--- src/rtl/spdif_rate_ctrl_if.sv ---
// Receiver-side bundle between the rate supervisor and the S/PDIF receiver.
// master: the rate supervisor (drives period and receiver reset).
// slave : the receiver (drives sample strobe, lrck and lock status).
interface spdif_rate_ctrl_if #(
  parameter int MAX_CLK_PER_HALFBIT_LOG2 = 5
) ();
  logic                                dai_ack_i;
  logic                                dai_lrck_i;
  logic                                dai_locked_i;
  logic                                dai_rst_o;
  logic [MAX_CLK_PER_HALFBIT_LOG2-1:0] clk_per_halfbit_o;

  modport master (
    input  dai_ack_i,
    input  dai_lrck_i,
    input  dai_locked_i,
    output dai_rst_o,
    output clk_per_halfbit_o
  );

  modport slave (
    output dai_ack_i,
    output dai_lrck_i,
    output dai_locked_i,
    input  dai_rst_o,
    input  clk_per_halfbit_o
  );
endinterface

--- src/rtl/spdif_rate_ctrl.sv ---
// Rate-scan and lock supervisor for the S/PDIF receiver.
// Steps the receiver through candidate half-bit periods and holds each one
// until the receiver shows alternating L/R samples. Once locked, it watches
// for signal loss and retries the same rate first.
// Optional build macro: SPDIF_RATE_CTRL_STATS_EN adds relock_cnt_o. This is
// a saturating count of loss-triggered re-acquisitions.
module spdif_rate_ctrl #(
  parameter int MAX_CLK_PER_HALFBIT_LOG2 = 5,
  parameter int MIN_HALFBIT              = 4,
  parameter int MAX_HALFBIT              = 16,
  parameter int TIMER_LOG2               = 16,
  parameter int SEARCH_CYCLES            = 40000,
  parameter int LOSS_CYCLES              = 4000,
  parameter int LOCK_ACKS                = 8
) (
  input  logic                     clk,
  input  logic                     rst_n,
  input  logic                     en_i,
  spdif_rate_ctrl_if.master        dai,
  output logic                     rate_valid_o,
  output logic                     scan_wrap_o
`ifdef SPDIF_RATE_CTRL_STATS_EN
  ,
  output logic [7:0]               relock_cnt_o
`endif
);

  typedef enum logic [1:0] {
    ST_IDLE    = 2'd0,
    ST_RST_DAI = 2'd1,
    ST_SEARCH  = 2'd2,
    ST_LOCKED  = 2'd3
  } state_e;

  localparam int CW = MAX_CLK_PER_HALFBIT_LOG2;
  localparam int TW = TIMER_LOG2;

  localparam logic [CW-1:0] CAND_MIN    = CW'(MIN_HALFBIT);
  localparam logic [CW-1:0] CAND_MAX    = CW'(MAX_HALFBIT);
  localparam logic [TW-1:0] SEARCH_LAST = TW'(SEARCH_CYCLES - 1);
  localparam logic [TW-1:0] LOSS_LAST   = TW'(LOSS_CYCLES - 1);
  localparam logic [TW-1:0] RST_LAST    = TW'(1);
  localparam logic [7:0]    LOCK_LAST   = 8'(LOCK_ACKS - 1);

  state_e          state_r;
  logic [TW-1:0]   timer_r;
  logic [7:0]      ack_cnt_r;
  logic            last_lrck_r;
  logic [CW-1:0]   cand_r;
  logic            dai_rst_r;
  logic            rate_valid_r;
  logic            scan_wrap_r;

  logic            qual_ack_s;
  logic            bad_ack_s;
  logic [CW-1:0]   next_cand_s;
  logic            wrap_s;
  logic            loss_s;

  // An ack is qualifying only if lrck flipped since the previous ack.
  always_comb begin
    qual_ack_s = 1'b0;
    bad_ack_s  = 1'b0;
    if (dai.dai_ack_i) begin
      qual_ack_s = (dai.dai_lrck_i != last_lrck_r);
      bad_ack_s  = (dai.dai_lrck_i == last_lrck_r);
    end else begin
      qual_ack_s = 1'b0;
      bad_ack_s  = 1'b0;
    end
  end

  // Next scan candidate. It wraps back to the minimum, and the >= keeps it in range.
  always_comb begin
    next_cand_s = CAND_MIN;
    wrap_s      = 1'b0;
    if (cand_r >= CAND_MAX) begin
      next_cand_s = CAND_MIN;
      wrap_s      = 1'b1;
    end else begin
      next_cand_s = cand_r + CW'(1);
      wrap_s      = 1'b0;
    end
  end

  // Loss of lock: no ack for too long, receiver unlocked, or lrck stopped alternating.
  always_comb begin
    loss_s = 1'b0;
    if (en_i && (state_r == ST_LOCKED)) begin
      loss_s = !dai.dai_locked_i || bad_ack_s || (timer_r == LOSS_LAST);
    end else begin
      loss_s = 1'b0;
    end
  end

  // Supervisor FSM with all outputs registered.
  always_ff @(posedge clk or negedge rst_n) begin
    if (!rst_n) begin
      state_r      <= ST_IDLE;
      timer_r      <= '0;
      ack_cnt_r    <= 8'd0;
      last_lrck_r  <= 1'b0;
      cand_r       <= CAND_MIN;
      dai_rst_r    <= 1'b1;
      rate_valid_r <= 1'b0;
      scan_wrap_r  <= 1'b0;
    end else begin
      scan_wrap_r <= 1'b0;
      if (!en_i) begin
        state_r      <= ST_IDLE;
        timer_r      <= '0;
        ack_cnt_r    <= 8'd0;
        dai_rst_r    <= 1'b1;
        rate_valid_r <= 1'b0;
      end else begin
        case (state_r)
          ST_IDLE: begin
            state_r     <= ST_RST_DAI;
            dai_rst_r   <= 1'b1;
            timer_r     <= '0;
            ack_cnt_r   <= 8'd0;
            last_lrck_r <= ~dai.dai_lrck_i;
          end
          ST_RST_DAI: begin
            // The timer doubles as the two-cycle receiver reset counter.
            if (timer_r == RST_LAST) begin
              state_r   <= ST_SEARCH;
              dai_rst_r <= 1'b0;
              timer_r   <= '0;
            end else begin
              timer_r <= timer_r + TW'(1);
            end
          end
          ST_SEARCH: begin
            if (qual_ack_s && (ack_cnt_r == LOCK_LAST)) begin
              // Lock has priority over a simultaneous dwell timeout.
              state_r      <= ST_LOCKED;
              rate_valid_r <= 1'b1;
              timer_r      <= '0;
              ack_cnt_r    <= ack_cnt_r + 8'd1;
              last_lrck_r  <= dai.dai_lrck_i;
            end else if (timer_r == SEARCH_LAST) begin
              state_r     <= ST_RST_DAI;
              cand_r      <= next_cand_s;
              scan_wrap_r <= wrap_s;
              dai_rst_r   <= 1'b1;
              timer_r     <= '0;
              ack_cnt_r   <= 8'd0;
              last_lrck_r <= ~dai.dai_lrck_i;
            end else begin
              timer_r <= timer_r + TW'(1);
              if (qual_ack_s) begin
                ack_cnt_r   <= ack_cnt_r + 8'd1;
                last_lrck_r <= dai.dai_lrck_i;
              end else if (bad_ack_s) begin
                ack_cnt_r   <= 8'd0;
                last_lrck_r <= dai.dai_lrck_i;
              end else begin
                ack_cnt_r <= ack_cnt_r;
              end
            end
          end
          ST_LOCKED: begin
            if (loss_s) begin
              // Keep the candidate so the same rate is retried first.
              state_r      <= ST_RST_DAI;
              rate_valid_r <= 1'b0;
              dai_rst_r    <= 1'b1;
              timer_r      <= '0;
              ack_cnt_r    <= 8'd0;
              last_lrck_r  <= ~dai.dai_lrck_i;
            end else if (dai.dai_ack_i) begin
              timer_r     <= '0;
              last_lrck_r <= dai.dai_lrck_i;
            end else begin
              timer_r <= timer_r + TW'(1);
            end
          end
          default: begin
            state_r      <= ST_IDLE;
            dai_rst_r    <= 1'b1;
            rate_valid_r <= 1'b0;
          end
        endcase
      end
    end
  end

  assign dai.dai_rst_o         = dai_rst_r;
  assign dai.clk_per_halfbit_o = cand_r;
  assign rate_valid_o          = rate_valid_r;
  assign scan_wrap_o           = scan_wrap_r;

`ifdef SPDIF_RATE_CTRL_STATS_EN
  logic [7:0] relock_cnt_r;

  // Saturating count of loss-triggered re-acquisitions. It is cleared while disabled.
  always_ff @(posedge clk or negedge rst_n) begin
    if (!rst_n) begin
      relock_cnt_r <= 8'd0;
    end else if (!en_i) begin
      relock_cnt_r <= 8'd0;
    end else if (loss_s && (relock_cnt_r != 8'd255)) begin
      relock_cnt_r <= relock_cnt_r + 8'd1;
    end else begin
      relock_cnt_r <= relock_cnt_r;
    end
  end

  assign relock_cnt_o = relock_cnt_r;
`endif

endmodule

--- src/flat_wrapper.sv ---
// flat-port wrapper written by rule: the top's interface ports become plain ports
module spdif_rate_ctrl_flat 
#(
  parameter int MAX_CLK_PER_HALFBIT_LOG2 = 5,
  parameter int MIN_HALFBIT              = 4,
  parameter int MAX_HALFBIT              = 16,
  parameter int TIMER_LOG2               = 16,
  parameter int SEARCH_CYCLES            = 40000,
  parameter int LOSS_CYCLES              = 4000,
  parameter int LOCK_ACKS                = 8
)
  (clk, rst_n, en_i, rate_valid_o, scan_wrap_o, dai_dai_ack_i, dai_dai_lrck_i, dai_dai_locked_i, dai_dai_rst_o, dai_clk_per_halfbit_o);
  spdif_rate_ctrl_if #(.MAX_CLK_PER_HALFBIT_LOG2(MAX_CLK_PER_HALFBIT_LOG2)) dai_i ();
  input  logic clk;
  input  logic rst_n;
  input  logic en_i;
  output logic rate_valid_o;
  output logic scan_wrap_o;
  input wire logic [$bits(dai_i.dai_ack_i)-1:0] dai_dai_ack_i;
  input wire logic [$bits(dai_i.dai_lrck_i)-1:0] dai_dai_lrck_i;
  input wire logic [$bits(dai_i.dai_locked_i)-1:0] dai_dai_locked_i;
  output wire logic [$bits(dai_i.dai_rst_o)-1:0] dai_dai_rst_o;
  output wire logic [$bits(dai_i.clk_per_halfbit_o)-1:0] dai_clk_per_halfbit_o;
  assign dai_i.dai_ack_i = dai_dai_ack_i;
  assign dai_i.dai_lrck_i = dai_dai_lrck_i;
  assign dai_i.dai_locked_i = dai_dai_locked_i;
  assign dai_dai_rst_o = dai_i.dai_rst_o;
  assign dai_clk_per_halfbit_o = dai_i.clk_per_halfbit_o;
  spdif_rate_ctrl #(.MAX_CLK_PER_HALFBIT_LOG2(MAX_CLK_PER_HALFBIT_LOG2), .MIN_HALFBIT(MIN_HALFBIT), .MAX_HALFBIT(MAX_HALFBIT), .TIMER_LOG2(TIMER_LOG2), .SEARCH_CYCLES(SEARCH_CYCLES), .LOSS_CYCLES(LOSS_CYCLES), .LOCK_ACKS(LOCK_ACKS)) u_core (.clk(clk), .rst_n(rst_n), .en_i(en_i), .dai(dai_i), .rate_valid_o(rate_valid_o), .scan_wrap_o(scan_wrap_o));
endmodule
--- config.mk ---
export PLATFORM = ihp-sg13g2
export DESIGN_NAME = spdif_rate_ctrl_flat
export DESIGN_NICKNAME = d
export VERILOG_FILES = /design/src/rtl/spdif_rate_ctrl_if.sv /design/src/rtl/spdif_rate_ctrl.sv /design/src/flat_wrapper.sv
export SDC_FILE = /design/constraint.sdc
export NUM_CORES = 1
export LEC_CHECK = 0
export ABC_CLOCK_PERIOD_IN_PS = 3800
export BUFFER_PORTS_ARGS = -buffer_cell sg13g2_buf_4
export CAP_MARGIN = 30
export CORE_ASPECT_RATIO = 0.6
export CORE_MARGIN = 20
export CORE_UTILIZATION = 30
export DETAILED_ROUTE_END_ITERATION = 10
export GPL_ROUTABILITY_DRIVEN = 0
export GPL_TIMING_DRIVEN = 0
export SYNTH_ARGS = -nofsm -noshare
export SYNTH_HDL_FRONTEND = slang
export SYNTH_SLANG_ARGS = --single-unit
--- constraint.sdc ---
create_clock -name clk -period 3.8 [get_ports clk]
set_clock_uncertainty 0.2 [all_clocks]
set_input_delay 0.19 -clock clk [delete_from_list [all_inputs] [get_ports clk]]
set_output_delay 0.19 -clock clk [all_outputs]
set_load 0.1 [all_outputs]
# Word-level counts from Yosys, hierarchy flattened
# Index checks and enable logic that the tools add are counted.
totals:
  regBits: 35
  inputBits: 6
  output_inout_bits: 8
  word_cells: 93
op_classes:
  addsub: 3
  order_cmp: 1
  eq_ne: 20
  n_mux: 46
  n_bitwise: 2
  reduce_logical: 13
op_table:
  columns: ["operator", "n"]
  rows:
  - ["two-way mux 16 bit", 6]
  - ["one-hot mux 16 bit (4 select lines)", 1]
  - ["two-way mux 8 bit", 6]
  - ["one-hot mux 8 bit (3 select lines)", 1]
  - ["two-way mux 1 bit", 22]
  - ["adder 16 x 1 -> 16 bit, second input constant", 1]
  - ["== test 16 x 1 -> 1 bit, second input constant", 1]
  - ["== test 16 x 12 -> 1 bit, second input constant", 1]
  - ["== test 16 bit, second input constant", 1]
  - ["!= test 3 x 2 -> 1 bit, second input constant", 5]
  - ["AND reduction 4 bit", 3]
  - ["two-way mux 2 bit", 5]
  - ["AND reduction 3 bit", 3]
  - ["adder 8 x 1 -> 8 bit, second input constant", 1]
  - ["== test 8 x 3 -> 1 bit, second input constant", 1]
  - ["one-hot mux 2 bit (4 select lines)", 1]
  - ["!= test 6 x 2 -> 1 bit, second input constant", 1]
  - ["adder 5 x 1 -> 5 bit, second input constant", 1]
  - [">= comparator 5 bit, second input constant", 1]
  - ["two-way mux 5 bit", 1]
  - ["!= test 5 x 1 -> 1 bit, second input constant", 1]
  - ["== test 2 bit, second input constant", 2]
  - ["!= test 4 x 1 -> 1 bit, second input constant", 1]
  - ["!= test 4 x 2 -> 1 bit, second input constant", 1]
  - ["other kinds (14)", 17]

# Longest topological paths before layout
# Gate-level depths: netlist of the first run.
logic_depth:
  ltp_word: 8
  mapped_depth: 8
  ltp_nobuf: 6

# Worst setup path before layout of the first run
# No wires, ideal clock.
synth_timing:
  kind: "register -> register"
  startpoint: "reg u_core.timer_r[8]"
  endpoint: "reg u_core.ack_cnt_r[2]"
  setup_time_ns: 0.119
  arrival_ns: 1.231
  t_required_ns: 3.481
  path_slack_ns: 2.250
  stages_incl_launch_ff: 8
  n_path_buf: 1
  synth_period_minus_slack_ns: 1.550
  path_cell_list: "dfrbpq_1 or4_2 nor4_2 a21oi_1 a221oi_1 buf_2 mux2_1 or2_1"
synth_between:
  elab_chain_len: 5
  elab_cells_between_ends: 11
  cone_classes: "4 x eq/ne; 5 x mux; 2 x reduce/logical"
synth_lines:
  columns: ["element", "line_no", "rtl"]
  rows:
  - ["start: declaration", "spdif_rate_ctrl.sv:46", "logic [TW-1:0] timer_r;"]
  - ["start signal: assignment", "spdif_rate_ctrl.sv:131", "timer_r <= timer_r + TW'(1);"]
  - ["start signal: assignment", "spdif_rate_ctrl.sv:151", "timer_r <= timer_r + TW'(1);"]
  - ["start signal: assignment", "spdif_rate_ctrl.sv:176", "timer_r <= timer_r + TW'(1);"]
  - ["== test 16 bit / == test 16 x 12 -> 1 bit (equally long branches)", "spdif_rate_ctrl.sv:142, spdif_rate_ctrl.sv:90", null]
  - ["two-way mux 8 bit / logical OR 1 bit (equally long branches)", "spdif_rate_ctrl.sv:142, spdif_rate_ctrl.sv:90", null]
  - ["two-way mux 8 bit / two-way mux 1 bit (equally long branches)", "spdif_rate_ctrl.sv:135, spdif_rate_ctrl.sv:89", null]
  - ["one-hot mux 8 bit (3 select lines) / != test 3 x 2 -> 1 bit (equally long branches)", null, null]
  - ["two-way mux 8 bit / AND reduction 3 bit (equally long branches)", null, null]
  - ["end signal: assignment", "spdif_rate_ctrl.sv:140", "ack_cnt_r <= ack_cnt_r + 8'd1;"]
  - ["end signal: assignment", "spdif_rate_ctrl.sv:153", "ack_cnt_r <= ack_cnt_r + 8'd1;"]
  - ["end signal: assignment", "spdif_rate_ctrl.sv:159", "ack_cnt_r <= ack_cnt_r;"]
  - ["end: declaration", "spdif_rate_ctrl.sv:47", "logic [7:0] ack_cnt_r;"]
# Several ways; a longest one is shown, not always the timed one.
# A chain may end at the register's enable or synchronous reset.

# Worst setup path after layout of the first run
layout_timing:
  startpoint: "reg u_core.state_r[1]"
  endpoint: "reg u_core.ack_cnt_r[6]"
layout_between:
  elab_chain_len: 5
  elab_cells_between_ends: 11
  cone_classes: "5 x eq/ne; 3 x mux; 3 x reduce/logical"
layout_lines:
  columns: ["element", "line_no", "rtl"]
  rows:
  - ["start: declaration", "spdif_rate_ctrl.sv:45", "state_e state_r;"]
  - ["start signal: assignment", "spdif_rate_ctrl.sv:99", "state_r <= ST_IDLE;"]
  - ["start signal: assignment", "spdif_rate_ctrl.sv:110", "state_r <= ST_IDLE;"]
  - ["start signal: assignment", "spdif_rate_ctrl.sv:118", "state_r <= ST_RST_DAI;"]
  - ["== test 2 bit", "spdif_rate_ctrl.sv:89, spdif_rate_ctrl.sv:116", null]
  - ["logical AND 1 bit", "spdif_rate_ctrl.sv:89", "if (en_i && (state_r == ST_LOCKED)) begin"]
  - ["two-way mux 1 bit", "spdif_rate_ctrl.sv:89", null]
  - ["!= test 3 x 2 -> 1 bit (no source line)", null, null]
  - ["AND reduction 3 bit (no source line)", null, null]
# Several ways; a longest one is shown, not always the timed one.

==> results of run 1 <==
per-stage QoR:
step / std cells / hold WS, ps / utilization (%) / worst slack, ps / cell area (um^2)
CTS: 266 / 59.2 / 36.8 / 1930 / 4140
global placement: 242 / 88.0 / 34.1 / 2030 / 3830
finish: 266 / 65.2 / 36.8 / 1950 / 4140
floorplan: 229 / 70.0 / - / 2250 / 3640
detailed placement: 252 / 91.2 / 34.7 / 1950 / 3900
global route: 266 / 58.0 / 36.8 / 1800 / 4140
where the power goes:
part / internal [mW] / switching (mW) / total [mW]
Clock: 0.178 / 0.108 / 0.285
Combinational: 0.0319 / 0.0501 / 0.0820
Sequential: 0.514 / 0.00778 / 0.521
cells in the final DEF, fill, tap and decap left out:
cell	n
nand3_1	10
nand3b_1	3
nor4_1	4
and3_1	2
nor2b_1	2
or3_1	4
a21o_1	10
buf_1	12
nand2b_1	9
o21ai_1	15
and4_2	1
and2_1	6
and4_1	3
or2_2	1
buf_4	15
nor2_1	30
nand2_1	19
a221oi_1	5
xnor2_1	7
or4_2	2
inv_1	20
xor2_1	8
a21oi_1	8
mux2_1	1
or2_1	3
nor3_1	9
nor4_2	4
buf_2	2
nand4_1	3
or4_1	1
dfrbpq_1	35
buf_8	9
a22oi_1	2
nand2_2	1
state kept, by name, indices dropped and copies added (netlist names):
signal / cells
u_core.state_r: 2
u_core.dai.dai_rst_o: 1
u_core.timer_r: 16
u_core.last_lrck_r: 1
u_core.scan_wrap_o: 1
u_core.rate_valid_o: 1
u_core.dai.clk_per_halfbit_o: 5
u_core.ack_cnt_r: 8
metal layers:
layer   global-route usage (%)  vias to the layer above  part of all wire, %
Metal1                       -                      895                    -
Metal5                       0                        -                    0
Metal3                    8.19                       39                   53
Metal4                       0                        0                  1.9
Metal2                    8.60                      782                   45
logic make-up (layout without fill, tap and decap cells):
kind of cell           after synthesis  count (layout)
AND/OR/NAND/NOR                    117             117
AO/OA/AOI/OAI                       40              40
flip-flops                          35              35
buffers and inverters               21              58
XOR/XNOR                            15              15
multiplexers                         1               1
path summary, 6_finish.rpt:
check / startpoint / endpoint / slack [ps] / cells after the start
max in group asynchronous: rst_n / u_core.timer_r[3] / 2680 / 4
setup reg to reg: u_core.state_r[1] / u_core.ack_cnt_r[6] / 1950 / 9
setup / recovery: u_core.state_r[1] / u_core.ack_cnt_r[6] / 1950 / 9
hold reg to reg: u_core.dai.clk_per_halfbit_o[2] / u_core.dai.clk_per_halfbit_o[2] / 100 / 2
hold / removal: en_i / u_core.state_r[0] / 70 / 3
min in group asynchronous: rst_n / u_core.dai.clk_per_halfbit_o[4] / 290 / 3
tightest hold or removal path: cells and delay by family:
| family | cells | cell delay [ps] |
|---|---|---|
| buffers and inverters | 2 | 140 |
| and+or+nand+nor | 1 | 70 |
layout make-up:
type / instances / share of cell area [%]
timing repair buffer: 23 / 6.31
clock buffer: 9 / 5.13
sequential: 35 / 41.4
buffer: 6 / 1.49
clock inverter: 5 / 0.657
inverter: 15 / 1.97
multi-input combinational: 173 / 43.0
==> impl_metrics.tcl, run 1 <==
set metrics [dict create \
    run_status "complete, no violations" \
    grt_pass1_vias 1786 \
    track_usage_pct 4.20 \
    ant_nets 0 \
    synth_top_area_cell "dfrbpq_1" \
    cpPeakStageDelay_ps 230 \
    htree_num_levels 3 \
    path_cells "buf_4, buf_1, nand3b_1, or3_1, a21o_1, buf_2, buf_1, o21ai_1, a21o_1" \
    yosysTopAreaCellShare_pct 47.1 \
    yosysSeqAreaShare_pct 47.1 \
    synth-simple-area-share_pct 30.7 \
    grt_antenna_before_repair 0 \
    synthMuxAreaShare_pct 0.499 \
    metal2_length_um 3090 \
    wl_per_cell_um 25.7 \
    rows 21 \
    die_h_um 125 \
    vias_per_cell 6.45 \
    cellPowerDensity_nw_per_um2 215 \
    route.vias.total 1716 \
    cts_tree "done" \
    cp-start-kind "flip-flop" \
    cts.repair.resized 0 \
    holdBufCountCts 0 \
    area_growth_pct 13.8 \
    synth_compound_gate_area_share_pct 11.8 \
    synthDistinctLibCells 33 \
    dieArea_um2 22800 \
    critical_path_class "flip-flop to flip-flop" \
    leakagePower_nw 457 \
    critPathTopFamily "buffers and inverters" \
    end_kind "flip-flop" \
    synth_xor_area_share_pct 5.98 \
    drv_fanout 0 \
    synth.ff_latch_count 35 \
    finalCritPeriodShare_pct 48.7 \
    worstHoldPathType "input port to flip-flop" \
    gr-total-overflow 0 \
    io_pins 14 \
    drive_above_1_share_pct 13.2 \
    synthCells 229 \
    cp.required_ps 3660 \
    timing.fmax_ghz 0.540 \
    path_max_fanout 8 \
    yosysMostFrequentCell "dfrbpq_1" \
    dp_hpwl_um 5210 \
    clock-sinks 35 \
    synth_comb_area_leader "simple AND/OR/NAND/NOR gates" \
    critical_path.slowest_cell "nand3b_1" \
    dr_wl_metal4_um 127 \
    relSlewSlack_pct 84.5 \
    num_antenna_cells 0 \
    path_buf_inv 4 \
    wl_metal3_um 3620 \
    dieWidth_um 182 \
    yosys-top-cells-area "dfrbpq_1, nor2_1, nand2_1" \
    finalSetupViolations 0 \
    port_buffers 13 \
    finalHoldViolations 0 \
    grt_pass1_wl_um 10800 \
    synthFlopType "dfrbpq_1" \
    multi_input_area_um2 1780 \
    n_fill_cell 740 \
    synthesis.area_um2 3640 \
    drt_iter0_markers 72 \
    max-cap-violations 0 \
    ir_worst_vdd_v 0.00160 \
    post-cts-setup-buffers 0 \
    taps 0 \
    clockRootBuffer "buf_8" \
    initial_core_util_pct 32.4 \
    grt_max_degree 9 \
    drc_errors 0 \
    rsz0062_at_grt "no" \
    seqCellArea_um2 1710 \
    coreArea_um2 11200 \
    netlist_top_cells_count "dfrbpq_1, nor2_1, nand2_1" \
    critPathArrivalTime_ps 1710 \
    final.setup.tns_ps 0 \
    clockBufferDepth 2 \
    clk_pin_slew_ps 30 \
    worst_pin_slew_ps 390 \
    slew_viol_final 0 \
    routed_wl_um 6840 \
    numCtsBuffers 9 \
    drtPass1Iterations 4 \
    synth_warnings 1 \
    syn-num-nets 235 \
    nets 269 \
    period_minus_slack_ps 1850 \
    clock_latency_ps 170 \
    p_total_uw 889 \
    synth.avg_cell_area_um2 15.9 \
]
No activity file was read; power rests on OpenSTA's default activity.
==> run 2: changes to the inputs <==
Settings changed: ABC_CLOCK_PERIOD_IN_PS 3800 to 1900.
Clock period 3.8 ns to 1.9 ns, I/O delays scaled along.
==> impl_metrics.tcl, run 2 (synthesized netlist as in run 1, its figures left out) <==
set metrics [dict create \
    placed_cell_area_um2 3900 \
    reg2reg_to "u_core.ack_cnt_r[6]" \
    cp-start-kind "flip-flop" \
    crit_top_cell "a21o_1" \
    period_minus_slack_ps 1800 \
    coreArea_um2 11200 \
    metal3_usage_pct 8.19 \
    worstHoldPathType "input port to flip-flop" \
    track_usage_pct 4.20 \
    fin_cells 273 \
    drt_iter0_markers 46 \
    dieArea_um2 22800 \
    crit_end "u_core.ack_cnt_r[6]" \
    vias_per_cell 6.34 \
    htree_num_levels 3 \
    mostFrequentLayoutCells "dfrbpq_1, nor2_1, inv_1" \
    clock-sinks 35 \
    ir_worst_vdd_v 0.00389 \
    largest_reg_flops 16 \
    slew_viol_final 0 \
    dp_hpwl_um 5210 \
    cellPowerDensity_nw_per_um2 424 \
    grt_pass1_wl_um 10800 \
    relSlewSlack_pct 84.5 \
    numCtsBuffers 9 \
    reg2reg_depth 7 \
    clockBufferDepth 2 \
    cp.required_ps 1760 \
    finalCritPeriodShare_pct 94.9 \
    drc_errors 0 \
    layout_commonest_cell "dfrbpq_1" \
    cpPeakStageDelay_ps 290 \
    internal_power_mw 1.45 \
    max-cap-violations 0 \
    worst_pin_slew_ps 388 \
    worstSetupPathDepth 7 \
    reg2reg_setup_slack_ps 100 \
    stdcell_area_um2 4200 \
    p_comb_share_pct 9.5 \
    grt_util_metal4_pct 0 \
    taps 0 \
    final.setup.tns_ps 0 \
    use_metal2_pct 8.60 \
    grt_antenna_before_repair 0 \
    path_cells "or4_2, nor4_2, a21o_1, buf_2, buf_1, o21ai_1, a21o_1" \
    die_h_um 125 \
    clock_latency_ps 170 \
    drive_above_1_share_pct 13.6 \
    dieWidth_um 182 \
    ant_nets 0 \
    drtPass1Iterations 4 \
    r2r-start "u_core.timer_r[8]" \
    clockRootBuffer "buf_8" \
    clk_pin_slew_ps 30 \
    p_seq_share_pct 58.5 \
    critPathArrivalTime_ps 1660 \
    area_growth_pct 15.5 \
    initial_core_util_pct 32.4 \
    finalHoldViolations 0 \
    gr-total-overflow 0 \
    cts_tree "done" \
    path_buf_inv 2 \
    rsz0062_at_grt "no" \
    post-route-util_pct 37.4 \
    critPathTopFamily "simple AND/OR/NAND/NOR gates" \
    path_max_fanout 8 \
    cp-startpoint "u_core.timer_r[8]" \
    end_kind "flip-flop" \
    top_usage_layer "Metal2" \
    place_inst 252 \
    timing.fmax_ghz 0.555 \
    wl_per_cell_um 25.1 \
    io_pins 14 \
    port_buffers 13 \
    critical_path.slowest_cell "or4_2" \
    leakagePower_nw 453 \
    p_switching_uw 332 \
    run_status "complete, no violations" \
    route.vias.total 1730 \
    p_total_mw 1.78 \
    pwr-share-clk_pct 31.9 \
    finalSetupViolations 0 \
    grt_max_degree 9 \
    rows 21 \
    nets 276 \
    routed_wl_um 6860 \
    grt_pass1_vias 1786 \
    num_antenna_cells 0 \
    switching_share_pct 18.6 \
    drv_fanout 0 \
    critical_path_class "flip-flop to flip-flop" \
    regMostFlops "u_core.timer_r" \
]
==> run 2: cell types whose count changed in the layout (fill, tap and decap cells not counted) <==
cell,previous run,this run
buf_1,12,16
buf_2,2,4
dlygate4sd3_1,0,1
==> run 2: final cells by class <==
| class | instances | area [um^2] |
|---|---|---|
| clock inverters | 5 | 27.2 |
| inverters | 15 | 81.6 |
| multi-input cells | 173 | 1780 |
| clock buffers | 9 | 212 |
| flip-flops and latches | 35 | 1710 |
| fillers | 739 | 7040 |
| plain buffers | 6 | 61.7 |
| repair buffers | 30 | 325 |
==> run 2: per-stage QoR <==
| step | setup WS (ps) | hold slack, ps |
|---|---|---|
| 2_1_floorplan | 350 | -7.99 |
| 3_3_place_gp | 188 | 88.0 |
| 3_5_place_dp | 62.4 | 91.2 |
| 4_1_cts | 26.8 | 43.7 |
| 5_1_grt | 4.86 | 53.5 |
| 6_report | 97.7 | 47.2 |
==> run 2: worst register-to-register path: stages (launching register included) <==
cell and delay, ps:
dfrbpq_1 230, or4_2 290, nor4_2 230, a21o_1 230, buf_2 120, buf_1 170, o21ai_1 100, a21o_1 120
==> run 2: what timing repair did <==
item | in CTS | in global routing
hold buffers | 1 | 0
setup endpoints to repair | 0 | 13
hold endpoints to repair | 1 | 0
resized for setup | 0 | 1
setup buffers | 0 | 6
==> run 2: power groups by stage <==
stage	logic, mW	registers, mW	clock network, mW
floorplan	0.108	1.05	0
global placement	0.152	1.05	0
detailed placement	0.164	1.05	0
CTS	0.167	1.04	0.582
global route	0.187	1.04	0.612
finish	0.170	1.04	0.569
==> run 2: metal layers <==
metal,wire length [um],vias up,part of all wire [%]
Metal1,-,909,-
Metal4,207,0,3.0
Metal2,3030,766,44
Metal3,3620,55,53
Metal5,0,-,0
==> run 2: worst min path at each step <==
| stage | startpoint | cells past startpoint | to |
|---|---|---|---|
| after floorplan | rst_n | 0 | u_core.ack_cnt_r[0] |
| after global routing | dai_dai_lrck_i | 4 | u_core.last_lrck_r |
| after CTS | dai_dai_locked_i | 4 | u_core.timer_r[1] |
| after global placement | u_core.dai.clk_per_halfbit_o[2] | 2 | u_core.dai.clk_per_halfbit_o[2] |
| final | dai_dai_locked_i | 4 | u_core.timer_r[1] |
| after detailed placement | u_core.dai.clk_per_halfbit_o[2] | 2 | u_core.dai.clk_per_halfbit_o[2] |
==> run 3: changes to the inputs <==
Settings changed: PLACE_DENSITY_LB_ADDON set to 0.2.
==> impl_metrics.tcl, run 3 (synthesized netlist as in run 1, its figures left out) <==
set metrics [dict create \
    worst_pin_slew_ps 446 \
    path_cells "buf_4, buf_1, nand3b_1, buf_4, or3_1, a21o_1, buf_2, buf_1, nor4_1, a21o_1" \
    dp_hpwl_um 5120 \
    pwr-share-clk_pct 31.9 \
    gr-total-overflow 0 \
    rows 21 \
    stdcell_area_um2 4190 \
    area_growth_pct 15.3 \
    mostFrequentLayoutCells "dfrbpq_1, nor2_1, inv_1" \
    track_usage_pct 4.17 \
    path_max_fanout 8 \
    port_buffers 13 \
    end_kind "flip-flop" \
    period_minus_slack_ps 1780 \
    path_buf_inv 5 \
    taps 0 \
    clockRootBuffer "buf_8" \
    cts_tree "done" \
    critPathArrivalTime_ps 1640 \
    grt_max_degree 9 \
    slew_viol_final 0 \
    holdBufCountCts 0 \
    finalSetupViolations 0 \
    initial_core_util_pct 32.4 \
    ir_worst_vdd_v 0.00485 \
    grt_pass1_wl_um 10500 \
    clockBufferDepth 2 \
    switching_share_pct 18.4 \
    p_switching_uw 327 \
    route.vias.total 1658 \
    drv_fanout 0 \
    relSlewSlack_pct 82.2 \
    cp.required_ps 1760 \
    critical_path.slowest_cell "dfrbpq_1" \
    dieArea_um2 22800 \
    cpPeakStageDelay_ps 200 \
    wl_per_cell_um 24.5 \
    drive_above_1_share_pct 14.4 \
    critPathTopFamily "buffers and inverters" \
    timing.fmax_ghz 0.562 \
    internal_power_mw 1.45 \
    grt_antenna_before_repair 0 \
    cellPowerDensity_nw_per_um2 424 \
    clk_pin_slew_ps 30 \
    nets 274 \
    die_h_um 125 \
    run_status "complete, no violations" \
    worstHoldPathType "input port to async pin" \
    drt_iter0_markers 65 \
    finalCritPeriodShare_pct 93.6 \
    post-route-util_pct 37.3 \
    regMostFlops "u_core.timer_r" \
    grt_pass1_vias 1807 \
    vias_per_cell 6.12 \
    clock-sinks 35 \
    max-cap-violations 0 \
    routed_wl_um 6640 \
    ant_nets 0 \
    htree_num_levels 3 \
    leakagePower_nw 455 \
    cp-start-kind "flip-flop" \
    p_comb_share_pct 9.5 \
    dieWidth_um 182 \
    placed_cell_area_um2 3900 \
    num_antenna_cells 0 \
    layout_commonest_cell "dfrbpq_1" \
    clock_latency_ps 180 \
    drc_errors 0 \
    p_seq_share_pct 58.6 \
    largest_reg_flops 16 \
    io_pins 14 \
    coreArea_um2 11200 \
    drtPass1Iterations 4 \
    critical_path_class "flip-flop to flip-flop" \
    numCtsBuffers 9 \
    finalHoldViolations 0 \
]
run 3: cell types whose count changed in the layout (fill, tap and decap cells not counted):
cell,before,now
buf_1,16,13
buf_4,15,17
dlygate4sd3_1,1,0
run 3: cell type report:
| class | count | area [um^2] |
|---|---|---|
| inverter | 15 | 81.6 |
| clock inverter | 5 | 27.2 |
| sequential | 35 | 1710 |
| fill | 742 | 7050 |
| multi-input combinational | 173 | 1780 |
| buffer | 6 | 61.7 |
| timing repair buffer | 28 | 316 |
| clock buffer | 9 | 212 |
run 3: worst paths after layout:
path / startpoint / to / slack [ps] / cells past startpoint
worst min-delay path: rst_n / u_core.ack_cnt_r[5] / 40 / 2
worst min register to register: u_core.dai.clk_per_halfbit_o[2] / u_core.dai.clk_per_halfbit_o[2] / 100 / 2
worst max-delay path: u_core.state_r[1] / u_core.ack_cnt_r[4] / 120 / 10
min in group clk: dai_dai_lrck_i / u_core.last_lrck_r / 40 / 3
worst max register to register: u_core.state_r[1] / u_core.ack_cnt_r[4] / 120 / 10
max in group asynchronous: rst_n / u_core.timer_r[6] / 860 / 4
run 3: per-layer routing:
metal   up-vias  track usage, %  wire length (um)
Metal1      907               -                 -
Metal2      742            7.68              2850
Metal3        9            8.78              3770
Metal4        0               0                21
Metal5        -               0                 0
run 3: what timing repair did:
action | in CTS | in global routing
resized for setup | 0 | 1
setup buffers | 0 | 5
setup endpoints to repair | 0 | 18
run 3: power groups by stage:
stage / Clock (mW) / Combinational [mW] / Sequential [mW]
global route: 0.606 / 0.186 / 1.05
CTS: 0.580 / 0.164 / 1.04
detailed placement: 0 / 0.162 / 1.05
global placement: 0 / 0.154 / 1.05
finish: 0.567 / 0.168 / 1.04
floorplan: 0 / 0.108 / 1.05
run 3: through the flow:
step / power, mW / hold slack [ps] / setup WS [ps] / setup TNS, ps / instances
detailed placement: 1.21 / 85.6 / 32.3 / 0 / 252
finish: 1.78 / 35.8 / 121 / 0 / 271
global route: 1.84 / 39.6 / -2.52 / -4.32 / 271
global placement: 1.21 / 93.1 / 121 / 0 / 242
CTS: 1.79 / 34.2 / 4.70 / 0 / 266
floorplan: 1.15 / -7.99 / 350 / 0 / 229
